`src/rtl/udp_rx_vid_buf.sv`:
```
// Turns the UDP receive payload byte stream into a 16-bit pixel stream.
// A sliding 32-bit header hunt starts each frame; the payload is packed big-endian.
module udp_rx_vid_buf #(
    parameter logic [31:0] FRAME_HEAD = 32'hF3ED7A93
) (
    input  logic        app_rx_clk,
    input  logic        rstn,
    input  logic        app_rx_data_valid,
    input  logic [7:0]  app_rx_data,
    input  logic [15:0] app_rx_data_length,
    input  logic [24:0] app_rx_data_total,
    output logic        vid_clk,
    output logic        vid_vs,
    output logic        vid_de,
    output logic [15:0] vid_data
);

    typedef enum logic {
        ST_HUNT = 1'b0,
        ST_DATA = 1'b1
    } state_t;

    state_t      state_q, state_d;
    logic [23:0] sh_q, sh_d;
    logic [24:0] cnt_q, cnt_d;
    logic [24:0] total_q, total_d;
    logic [7:0]  hi_q, hi_d;
    logic        vs_q, vs_d;
    logic        de_q, de_d;
    logic [15:0] data_q, data_d;

    logic        head_match;
    logic        last_byte;

    // Packet length is informational only.
    logic unused_len;
    assign unused_len = ^app_rx_data_length;

    assign vid_clk  = app_rx_clk;
    assign vid_vs   = vs_q;
    assign vid_de   = de_q;
    assign vid_data = data_q;

    assign head_match = ({sh_q, app_rx_data} == FRAME_HEAD);
    assign last_byte  = (cnt_q == (total_q - 25'd1));

    always_comb begin
        state_d = state_q;
        sh_d    = sh_q;
        cnt_d   = cnt_q;
        total_d = total_q;
        hi_d    = hi_q;
        vs_d    = 1'b0;
        de_d    = 1'b0;
        data_d  = data_q;

        if (app_rx_data_valid) begin
            unique case (state_q)
                ST_HUNT: begin
                    if (head_match) begin
                        vs_d    = 1'b1;
                        total_d = app_rx_data_total;
                        cnt_d   = '0;
                        sh_d    = '0;
                        // A zero-length frame still marks frame start but carries no pixels.
                        if (app_rx_data_total != '0) begin
                            state_d = ST_DATA;
                        end
                    end else begin
                        sh_d = {sh_q[15:0], app_rx_data};
                    end
                end
                ST_DATA: begin
                    cnt_d = cnt_q + 25'd1;
                    if (!cnt_q[0]) begin
                        hi_d = app_rx_data;
                        if (last_byte) begin
                            de_d   = 1'b1;
                            data_d = {app_rx_data, 8'h00};
                        end
                    end else begin
                        de_d   = 1'b1;
                        data_d = {hi_q, app_rx_data};
                    end
                    if (last_byte) begin
                        state_d = ST_HUNT;
                        sh_d    = '0;
                    end
                end
                default: state_d = ST_HUNT;
            endcase
        end
    end

    always_ff @(posedge app_rx_clk or negedge rstn) begin
        if (!rstn) begin
            state_q <= ST_HUNT;
            sh_q    <= '0;
            cnt_q   <= '0;
            total_q <= '0;
            hi_q    <= '0;
            vs_q    <= 1'b0;
            de_q    <= 1'b0;
            data_q  <= '0;
        end else begin
            state_q <= state_d;
            sh_q    <= sh_d;
            cnt_q   <= cnt_d;
            total_q <= total_d;
            hi_q    <= hi_d;
            vs_q    <= vs_d;
            de_q    <= de_d;
            data_q  <= data_d;
        end
    end

endmodule

```
`config.mk`:
```
export PLATFORM = asap7
export DESIGN_NAME = udp_rx_vid_buf
export DESIGN_NICKNAME = d
export VERILOG_FILES = /design/src/rtl/udp_rx_vid_buf.sv
export SDC_FILE = /design/constraint.sdc
export NUM_CORES = 1
export LEC_CHECK = 0
export CAP_MARGIN = 20
export CORE_MARGIN = 1.2
export CORE_UTILIZATION = 45
export CORNER = BC
export CTS_BUF_LIST = BUFx2_ASAP7_75t_R BUFx4_ASAP7_75t_R BUFx8_ASAP7_75t_R
export DETAILED_ROUTE_END_ITERATION = 8
export DONT_BUFFER_PORTS = 1
export PLACE_DENSITY = 0.63
export REMOVE_ABC_BUFFERS = 1
export SYNTH_ARGS = -nofsm -noshare
export SYNTH_HDL_FRONTEND = slang
export SYNTH_SLANG_ARGS = --single-unit
```
`constraint.sdc`:
```
# times in ps, capacitances in fF
create_clock -name app_rx_clk -period 360 [get_ports app_rx_clk]
set_input_delay 36 -clock app_rx_clk [delete_from_list [all_inputs] [get_ports app_rx_clk]]
set_output_delay 36 -clock app_rx_clk [all_outputs]
set_load 10 [all_outputs]
```
==> results of run 1 <==
[through the flow]
step	worst slack [ps]	total power [W]	util (%)	cell area, um2
2_1_floorplan	7.113	0.0004502	-	90.50
3_3_place_gp	47.11	0.0004569	48.87	94.11
3_5_place_dp	43.95	0.0004584	48.87	94.11
4_1_cts	38.18	0.0007135	52.37	100.9
5_1_grt	27.25	0.0007333	52.44	101.0
6_report	37.76	0.0007117	52.44	101.0
[metal layers]
| metal | up-vias | wire length (um) |
|---|---|---|
| M1 | 2360 | - |
| M2 | 3679 | 694 |
| M3 | 316 | 1025 |
| M4 | 48 | 151 |
| M5 | 0 | 56 |
| M6 | 0 | 0 |
| M7 | - | 0 |
[registers in the layout, indices dropped and copies added, names as in the netlist]
name	count
state_q	1
cnt_q	25
hi_q	8
sh_q	24
total_q	25
vid_vs	1
vid_data	16
vid_de	1
[logic make-up (layout without fill, tap and decap cells)]
group                  after synthesis  in the layout  synth area share [%]
AO/OA/AOI/OAI                      165            165                 20.92
XOR/XNOR                            36             36                 6.529
buffers and inverters               93            150                 5.821
flip-flops                         101            101                 43.18
other                                1            101               0.04933
AND/OR/NAND/NOR                    220            220                 23.50
[path summary, 6_finish.rpt]
kind                                 from  slack [ps]            to  depth (start not counted)
max reg2reg                    total_q[0]          38  vid_data[10]                          7
max in group asynchronous            rstn         291      sh_q[22]                          2
min                        app_rx_data[5]           2   vid_data[5]                          3
min in group asynchronous            rstn           2      cnt_q[9]                          2
min reg2reg                       sh_q[2]          42       sh_q[2]                          1
max                            total_q[0]          38  vid_data[10]                          7
[area by class of cell]
cell class	count	share of cell area, %
clock buffer	9	0.9095
clock inverter	7	0.8950
sequential	101	37.91
tap	102	2.945
multi-input combinational	421	44.72
timing repair buffer	74	5.645
inverter	60	2.599
tie	101	4.374
[worst min-delay path: stages]
cell and delay, ps:
BUFx2 14, NAND2x1 11, OAI21x1 6
[where the power goes]
| part | internal (W) | switching (W) |
|---|---|---|
| registers | 0.000346 | 0.0000247 |
| clock network | 0.0000761 | 0.000163 |
| logic | 0.0000413 | 0.0000610 |
[cell usage after synthesis, types with 2 or more instances]
cell / instances
AND2x2: 11
AND3x1: 29
AND4x1: 15
AND5x1: 10
AO21x1: 56
AOI21x1: 14
AOI22x1: 5
BUFx2: 28
BUFx3: 4
DFFASRHQNx1: 101
INVx1: 60
NAND2x1: 37
NAND3x1: 2
NOR2x1: 41
OA211x2: 17
OA21x2: 9
OA22x2: 21
OAI21x1: 39
OR2x2: 24
OR3x1: 16
OR4x1: 21
OR5x1: 12
XNOR2x2: 20
XOR2x2: 15
==> results.txt, run 1 <==
The gate count after technology mapping is 616. The worst-case IR drop observed on VDD is 2.209 mV. The power density over the cells is ~7000 nW/um2. Global routing used 18.81% of the available M2 tracks. The fraction of layout cells with a size suffix above 1 is 27.17%. The total area inside the core boundary comes to ~190 um2. The number of buffers created by CTS is 9. The post-route antenna net violation count came out at 0. In the layout the commonest cells are 101 x DFFASRHQNx1, 101 x TIEHIx1, 67 x BUFx2, 60 x INVx1, 56 x AO21x1. The deepest clock path buffer count is 2. The share of synthesized flip-flops with an asynchronous set or reset is 100.0%.

The clock root buffer master is BUFx4. The slew at the pin with the worst max-slew slack is approximately 230 ps. The required time reported for the critical path endpoint is 398 ps.

For this run, the register share of the synthesized area comes to a little over two fifths. On the critical path the largest part of the delay comes from simple AND/OR/NAND/NOR gates. The layout overhead on the synthesized area is 13.91%.

The height of the chip came out at around 16 um. The worst setup path is of the flop to flop kind. The average wire per cell in the routed design came out at about 2.2 um.

In the routed design, unresolved DRC markers number 0. The placed instance count is 791. The area taken by multi-input logic gates came out at approximately 45 um2. Global routing used 2.162% of the available M4 tracks.

The maximum level of the CTS H-tree came out at 3. The worst slew margin relative to its limit is between 20% and 30%. During placement, the flow inserted port buffers numbering 0.

After synthesis, the largest area contributor takes up approximately 43% of total cell area. Setup repair after global routing left no endpoint under its margin. The top fanout value on the critical path is 9. The ratio of routed vias to standard cells is 7.318. The area occupied by registers is between 30 and 40 um2. After layout, the worst path uses about nine tenths of the clock period. The number of buffer and inverter instances along the worst setup path came out at 0. The count of cell types in the netlist came out at 33. The number of warnings issued by yosys came out at 1. The layout net count is 820. Global routing used 8.827% of the available tracks. The number of core rows is slightly above 50. Setup violations remaining at the end of the flow were counted as 0.

The library cell occupying the most area in the post-synthesis netlist is DFFASRHQNx1. The worst clock skew is 4.832 ps. The later pin in the worst-skew pair is clocked with a latency of between 50 and 60 ps. The final standard cell count with taps included and fillers excluded is between 800 and 900.

After synthesis the cells add up to about 89 um2. The synthesized area per cell came out at around 0.14 um2. The critical path goes through AND5x1, AND5x2, AND4x1, XNOR2x2, AND5x1, NAND2x1, OA211x2. The number of hold violations in the final report is 0. The type of element capturing the critical path is a flop. The number of diodes came out at 0.

The largest individual stage delay along the critical path comes from the cell DFFASRHQNx1. The via count of the first global-routing pass came out at about 6,000. Global routing finished with a remaining overflow of 0. The width of the chip came out at roughly 16 um.

Global routing used between 10% and 20% of the available M3 tracks. The number of detailed-routing iterations run before antenna repair came out at 4. The total wirelength of the detailed-routed design is a little under 2000 um.

The number of sinks handled by clock tree synthesis came out at approximately 100. The final count of pins violating max slew is 0. The clock tree from TritonCTS is built. In the post-synthesis netlist, the biggest area contributors are DFFASRHQNx1 43%, AO21x1 5.5%, OAI21x1 5.1%.

The number of fill cells in the layout is roughly 1,000. The quantity of hold-fixing buffers added after cts came out at 66. In this design, the stage delay of the slowest critical-path cell is around 61 ps. The violation count after the first detailed-route iteration is 165. The cell that appears most often on the critical path is AND5x1. The total number of vias came out at approximately 6,400. In this run the post-CTS setup repair buffer count came out at 0. The most congested layer reported by global routing is M3.

The worst hold path belongs to the class primary input to flop. Pin placement for this block handled 71 I/O pins. The setup total negative slack is 0 ps.

Based on the critical path, the design can be clocked at up to around 3100 MHz. The worst path in the final design needs a cycle of 322.2 ps, including I/O delays and setup. The run finished with clean final reports. The full die area is ~270 um2. The half-perimeter wire length after placement is between 1000 and 1500 um. The tightest hold margin came out at about 1.7 ps. For this design the static power due to leakage is between 50 and 60 nW. The synthesis-stage register bit count came out at just over 100.

Entering global routing, the biggest net connects a little over 100 pins. The element type at the critical path start is a flop. After clock tree synthesis, the clock-pin slew on the worst setup and hold paths is about 25 ps. The tool flagged a number of max-cap violations equal to 0. The most used flip-flop cell after synthesis is DFFASRHQNx1. The weighted congestion at the end of routability-driven global placement came out at 0.5475. The data arrival time of the critical path is roughly 360 ps. The initial utilization of the core area, before any placement, comes to 46.04%. The wire length of the first global-routing pass is approximately 3000 um.
Note: power is estimated with default switching activity, not from simulation.
==> inputs of run 2 (changes only) <==
==> constraint.sdc (replaced) <==
# times in ps, capacitances in fF
create_clock -name app_rx_clk -period 360 [get_ports app_rx_clk]
set_input_delay 18 -clock app_rx_clk [delete_from_list [all_inputs] [get_ports app_rx_clk]]
set_output_delay 18 -clock app_rx_clk [all_outputs]
set_load 10 [all_outputs]
==> results.txt, run 2 (synthesized netlist as in run 1, its figures left out) <==
The average wire per cell in the routed design came out at between 2 and 2.5 um. The layout overhead on the synthesized area is 19.65%. The number of buffers added for setup after CTS is 0. The peak per-stage delay on the critical path is around 61 ps. For this block, the initial DRC count from the detailed router was roughly 230. The total wirelength of the detailed-routed design is 2027 um. The signal on the critical path passes through AND5x1, AND4x1, XNOR2x2, AND4x1, AND5x1, AND4x1, BUFx6f, OAI21x1, BUFx2. The half-perimeter wire length after placement came out at between 1000 and 1500 um. Routability-driven placement finished with a final weighted congestion of roughly 0.54. The final count of pins violating max slew was 0. In the routed design, unresolved DRC markers number 0. In the final layout, the registers with the most flip-flops are cnt_q: 25 flops, total_q: 25 flops, sh_q: 24 flops. The deepest clock path buffer count is 2. The setup total negative slack came out at 0 ps.

The clock input transition at the sequential cells of the worst setup and hold paths came out at between 20 and 25 ps. The clock tree from TritonCTS is built. The final critical path takes up between 90% and 100% of the cycle. The number of primary I/O pins came out at a little over 70. The fraction of layout cells with a size suffix above 1 came out at between 30% and 40%.

Along the worst path, the maximum fanout reaches 7. The worst slew margin relative to its limit came out at around 48%. Subtracting the final worst setup slack from the clock period gives ~330 ps. The required time reported for the critical path endpoint came out at roughly 400 ps.

The number of core rows is between 50 and 60. Summed over all layers, the global routing overflow is 0. Buffers inserted during clock tree synthesis total 9. The library cell used most frequently in the layout, excluding fill and tap cells, is BUFx2.

The floorplan step defined a die boundary enclosing roughly 270 um2. Setup repair after global routing left no endpoint under its margin. The starting density of the core came out at a little under half. The type of the setup path with the least slack is flop to flop. The H-tree generated during clock tree synthesis spans 3 levels. The slew at the pin with the worst max-slew slack came out at 166.5 ps. The cell repeated most along the worst path is AND4x1. The final non-filler cell area is between 100 and 150 um2. The tree is rooted in a BUFx4. Across the run, the number of max-cap violations was 0.

The first global-routing pass estimated approximately 3200 um of wire. For this run, the detailed router's first-pass iteration total came to 4. The later pin in the worst-skew pair is clocked with a latency of between 50 and 60 ps. The count of input and output buffers is 0. The layout net count is a little under 900. The worst vdd rail ir drop is between 2 and 2.5 mV.

The via count of the first global-routing pass came out at between 6,000 and 7,000. On the final layout, the worst clock skew is between 4 and 5 ps. The number of antenna diodes in the final layout is 0. The upper clock frequency limit is 3064 MHz. The cell with the biggest individual delay on the critical path is DFFASRHQNx1.

The post-route antenna net violation count came out at 0. Detailed routing inserted a total of approximately 6,700 vias. Leaving out fill and tap cells, the most frequent cells in the layout are 132 x BUFx2, 101 x DFFASRHQNx1, 101 x TIEHIx1, 60 x INVx1, 56 x AO21x1.

The width of the chip is roughly 16 um. The height of the chip came out at about 16 um. The type of element capturing the critical path is a flop. The power density over the cells is slightly below 7000 nW/um2. The worst setup path is launched from a flop. In the global route stage, overall resource usage came out at about a tenth.

The core box area is between 150 and 200 um2. The maximum number of pins on one net before global-route repair came out at 52. The number of hold violations in the final report is 0.

The cell area after placement is around 94 um2. The ratio of routed vias to standard cells is about 7. The standby leakage power came out at 58.71 nW.

The data arrival time of the critical path came out at 376 ps. The number of sinks handled by clock tree synthesis came out at approximately 100. The flow ran to the end, and the final reports show no timing, DRC or antenna violations.

The min-delay analysis places its worst path in the category primary input to flop. The final-report setup violation count came out at 0.
==> run 2: cell types whose count changed in the layout (fill, tap and decap cells not counted), sizes merged <==
cell | before | now
BUF | 83 | 151
CKINVDC | 1 | 2
INV | 66 | 64
==> run 2: area by class of cell <==
| cell class | instances | area [um2] |
|---|---|---|
| Clock inverter | 6 | 0.9914 |
| Clock buffer | 9 | 0.9185 |
| Timing Repair Buffer | 142 | 10.70 |
| Tap cell | 102 | 2.974 |
| Fill cell | 965 | 86.50 |
| Multi-Input combinational cell | 421 | 45.17 |
| Tie cell | 101 | 4.418 |
| Sequential cell | 101 | 38.29 |
| Inverter | 60 | 2.624 |
==> run 2: critical path, delay by kind of cell (launching register included) <==
family / cells / cell delay [ps]
xor+xnor: 1 / 24
buf+inv: 2 / 38
simple gates: 5 / 190
flops: 1 / 61
compound gates: 1 / 7
==> run 2: what timing repair did <==
item | CTS | global route
setup endpoints to repair | 0 | 0
hold endpoints to repair | 178 | 7
hold buffers | 126 | 7
==> run 2: metrics by stage <==
step | power [W] | hold slack, ps | utilization (%) | std cells | setup WS [ps]
floorplan | 0.0004502 | 1.097 | - | 683 | 7.113
global placement | 0.0004570 | 9.228 | 49.00 | 794 | 47.79
detailed placement | 0.0004587 | 8.955 | 49.00 | 794 | 46.36
CTS | 0.0007200 | 0.04594 | 54.82 | 935 | 34.90
global route | 0.0007432 | -0.03229 | 55.08 | 942 | 25.41
finish | 0.0007208 | 2.253 | 55.08 | 942 | 33.65
==> run 2: routing by layer <==
metal  track usage (%)  share of wire [%]  wire length (um)
M3               20.57                 53              1075
M4               2.280                7.4               149
M5               2.020                2.4                49
M7                   0                  0                 0
M6                   0                  0                 0
M2               20.45                 37               753
==> run 2: worst paths after layout <==
path / start / depth (start not counted) / to / slack, ps
setup reg to reg: total_q[0] / 9 / vid_data[7] / 34
max in group asynchronous: rstn / 5 / total_q[22] / 253
hold / removal: app_rx_data_total[13] / 4 / total_q[13] / 2
setup / recovery: total_q[0] / 9 / vid_data[7] / 34
min in group asynchronous: rstn / 4 / cnt_q[4] / 12
hold reg to reg: sh_q[18] / 1 / sh_q[18] / 41
==> run 2: report_power, final <==
part / total, W / internal [W] / switching [W]
combinational: 0.000119 / 0.0000532 / 0.0000657
clock: 0.000232 / 0.0000730 / 0.000159
sequential: 0.000370 / 0.000345 / 0.0000249
total: 0.000721 / 0.000471 / 0.000249
==> inputs of run 3 (changes only) <==
CORE_UTILIZATION = 30   (was 45)
PLACE_DENSITY = 0.47   (was 0.63)
==> results.txt, run 3 (synthesized netlist as in run 1, its figures left out) <==
The maximum number of pins on one net before global-route repair came out at 52. Cells with a size suffix above 1 make up 34.31% of the layout. The die covers between 300 and 400 um2. The post-route antenna net violation count is 0. The largest single stage delay on the critical path is about 67 ps. The wire length on M2 is roughly 830 um. The number of diodes came out at 0.

The final count of pins violating max slew came to 0. The number of sinks handled by clock tree synthesis is 101. The worst register-to-register path begins at total_q[1]. The quantity of hold-fixing buffers added after cts is around 150. For this configuration, the core starts out at a cell density of 30.45%. The clock tree from TritonCTS is built. The violation count after the first detailed-route iteration is ~190.

The number of maximum-capacitance constraint violations came out at 0. The library cell used most frequently in the layout, excluding fill and tap cells, is BUFx2. The core box area came out at about 290 um2. The data arrival time of the critical path is between 300 and 400 ps.

The clock input transition at the sequential cells of the worst setup and hold paths is around 25 ps. The first global-routing pass estimated 3347 um of wire. At the pin with the least slew margin, the transition time is between 150 and 200 ps.

The layout net count is around 900. The combinational share of power came out at between 15 and 20%. In the routed layout, each cell is associated on average with a via count of about 7. The remaining global-route overflow is 0. The critical path goes through AND5x1, AND4x1, XNOR2x2, AND4x1, AND5x1, AO31x2, BUFx6f, OAI21x1, BUFx2. The half-perimeter wire length after placement is approximately 1400 um. The via count of the first global-routing pass came out at about 6,400. The number of detailed-routing iterations run before antenna repair is 4. The M2 track demand over resource in global routing is between 15 and 20%.

The routed design could run at a clock period as short as around 330 ps. The layer flagged by global routing as most heavily used is M2. The number of clock buffers added by TritonCTS is 9.

The cell with the biggest individual delay on the critical path is DFFASRHQNx1. The tightest hold path in the finished design has a slack of about 3.8 ps. The type of element capturing the critical path is a flop. The width of the chip is 19.59 um.

Dividing the detail-routed wire length by the instance count gives 2.157 um. The number of hold violations in the final report is 0. STA classifies the critical path startpoint as a flop.

The sequential cells in the finished layout cover a total of ~38 um2. Setup repair after global routing left no endpoint under its margin. At the end of routability-driven placement, the weighted congestion stood at between 0.5 and 0.6. The largest registers in the layout are cnt_q: 25 flops, total_q: 25 flops, sh_q: 24 flops. Internal power comes to slightly below 0.0005 W. Global routing used under 10% of the available M4 tracks. In this run the post-CTS setup repair buffer count came out at 0. STA puts the critical path data required time at 413 ps. For this design the top-level I/O count stands at slightly above 70. The worst clock skew came out at 5.581 ps.

The clock network burns approximately a third of the power. Relative to the synthesized area, the layout overhead comes to 22.74%. The count of input and output buffers is 0.

The final layout contains routed wiring with a total length of roughly 2100 um. VDD sags by at most ~2.8 mV. Net switching is a little over a third of the power.

The final period utilization is between 90 and 100%. The area taken by multi-input logic gates came out at approximately 45 um2. The worst hold path belongs to the class primary input to flop. The register share of total power is 49.1%. The deepest clock path buffer count is 2. The final-report setup violation count came out at 0. The residual DRC count is 0. The top fanout value on the critical path came out at 15. The setup total negative slack is 0 ps. The number of fill cells in the layout came out at 1,438. In this run the tightest slew margin relative to its limit is a little under half. The most critical setup path has its startpoint at total_q[1]. The total number of vias is 6,766. The switching power of the nets came out at 0.0002617 W. The maximum level of the CTS H-tree is 3.

Global routing used 6.760% of the available tracks. The initialized floorplan defines 63 standard-cell rows. The tree is rooted in a BUFx4. After detailed routing, the M3 layer carries ~1100 um of wire.

The standby leakage power is between 60 and 70 nW. The type of the setup path with the least slack is flop to flop. The upper clock frequency limit is between 3000 and 4000 MHz. The M3 global-route usage is ~14%. The startpoint identified for the worst hold timing path is app_rx_data_total[3]. Leaving out fill and tap cells, the most frequent cells in the layout are 150 x BUFx2, 101 x DFFASRHQNx1, 101 x TIEHIx1, 60 x INVx1, 56 x AO21x1. The run finished with clean final reports. The power density over the cells is around 6900 nW/um2. The routed design uses ~130 um of M4 wire.

The latest clock arrival within the worst-skew pair came out at roughly 54 ps. In this run the vertical extent of the chip is about 20 um. The sum of internal, switching and leakage power is between 0.0007 and 0.0008 W.
run 3: per-stage QoR:
stage | utilization (%) | instances | setup WS, ps | cell area [um2]
final | 37.37 | 983 | 30.63 | 108.8
after global routing | 37.37 | 983 | 26.52 | 108.8
after CTS | 37.37 | 983 | 36.33 | 108.8
after detailed placement | 32.59 | 816 | 41.67 | 94.90
after global placement | 32.59 | 816 | 42.89 | 94.90
after floorplan | - | 683 | 7.113 | 90.50
run 3: per-layer routing:
metal | share of wire [%] | vias up
M1 | - | 2527
M2 | 39 | 3866
M3 | 51 | 318
M4 | 6.1 | 55
M5 | 3.1 | 0
M6 | 0 | 0
M7 | 0 | -
run 3: final timing paths:
check / to / slack (ps) / cells past startpoint
worst max register to register: sh_q[0] / 31 / 9
worst min-delay path: total_q[3] / 4 / 4
worst max-delay path: sh_q[0] / 31 / 9
min in group asynchronous: cnt_q[17] / 11 / 4
worst min register to register: sh_q[19] / 41 / 1
max in group asynchronous: cnt_q[3] / 262 / 5
run 3: critical path, delay by kind of cell, from the launching register on:
kind	cells	cell delay, ps
AND/OR/NAND/NOR	4	144
flip-flops	1	67
AO/OA/AOI/OAI	2	43
buffers and inverters	2	39
XOR/XNOR	1	24
run 3: cell type report:
cell class / count / share of cell area [%]
repair buffers: 158 / 10.88
multi-input cells: 421 / 41.51
clock inverters: 6 / 1.581
flip-flops and latches: 101 / 35.18
clock buffers: 10 / 1.005
well taps: 126 / 3.376
tie cells: 101 / 4.059
inverters: 60 / 2.412
run 3: power by group through the flow:
stage | Clock [W] | Sequential [W] | Combinational, W
final | 0.000261 | 0.000370 | 0.000123
after global routing | 0.000279 | 0.000372 | 0.000129
after CTS | 0.000266 | 0.000370 | 0.000122
after detailed placement | 0 | 0.000380 | 0.0000789
after global placement | 0 | 0.000380 | 0.0000785
after floorplan | 0 | 0.000377 | 0.0000732
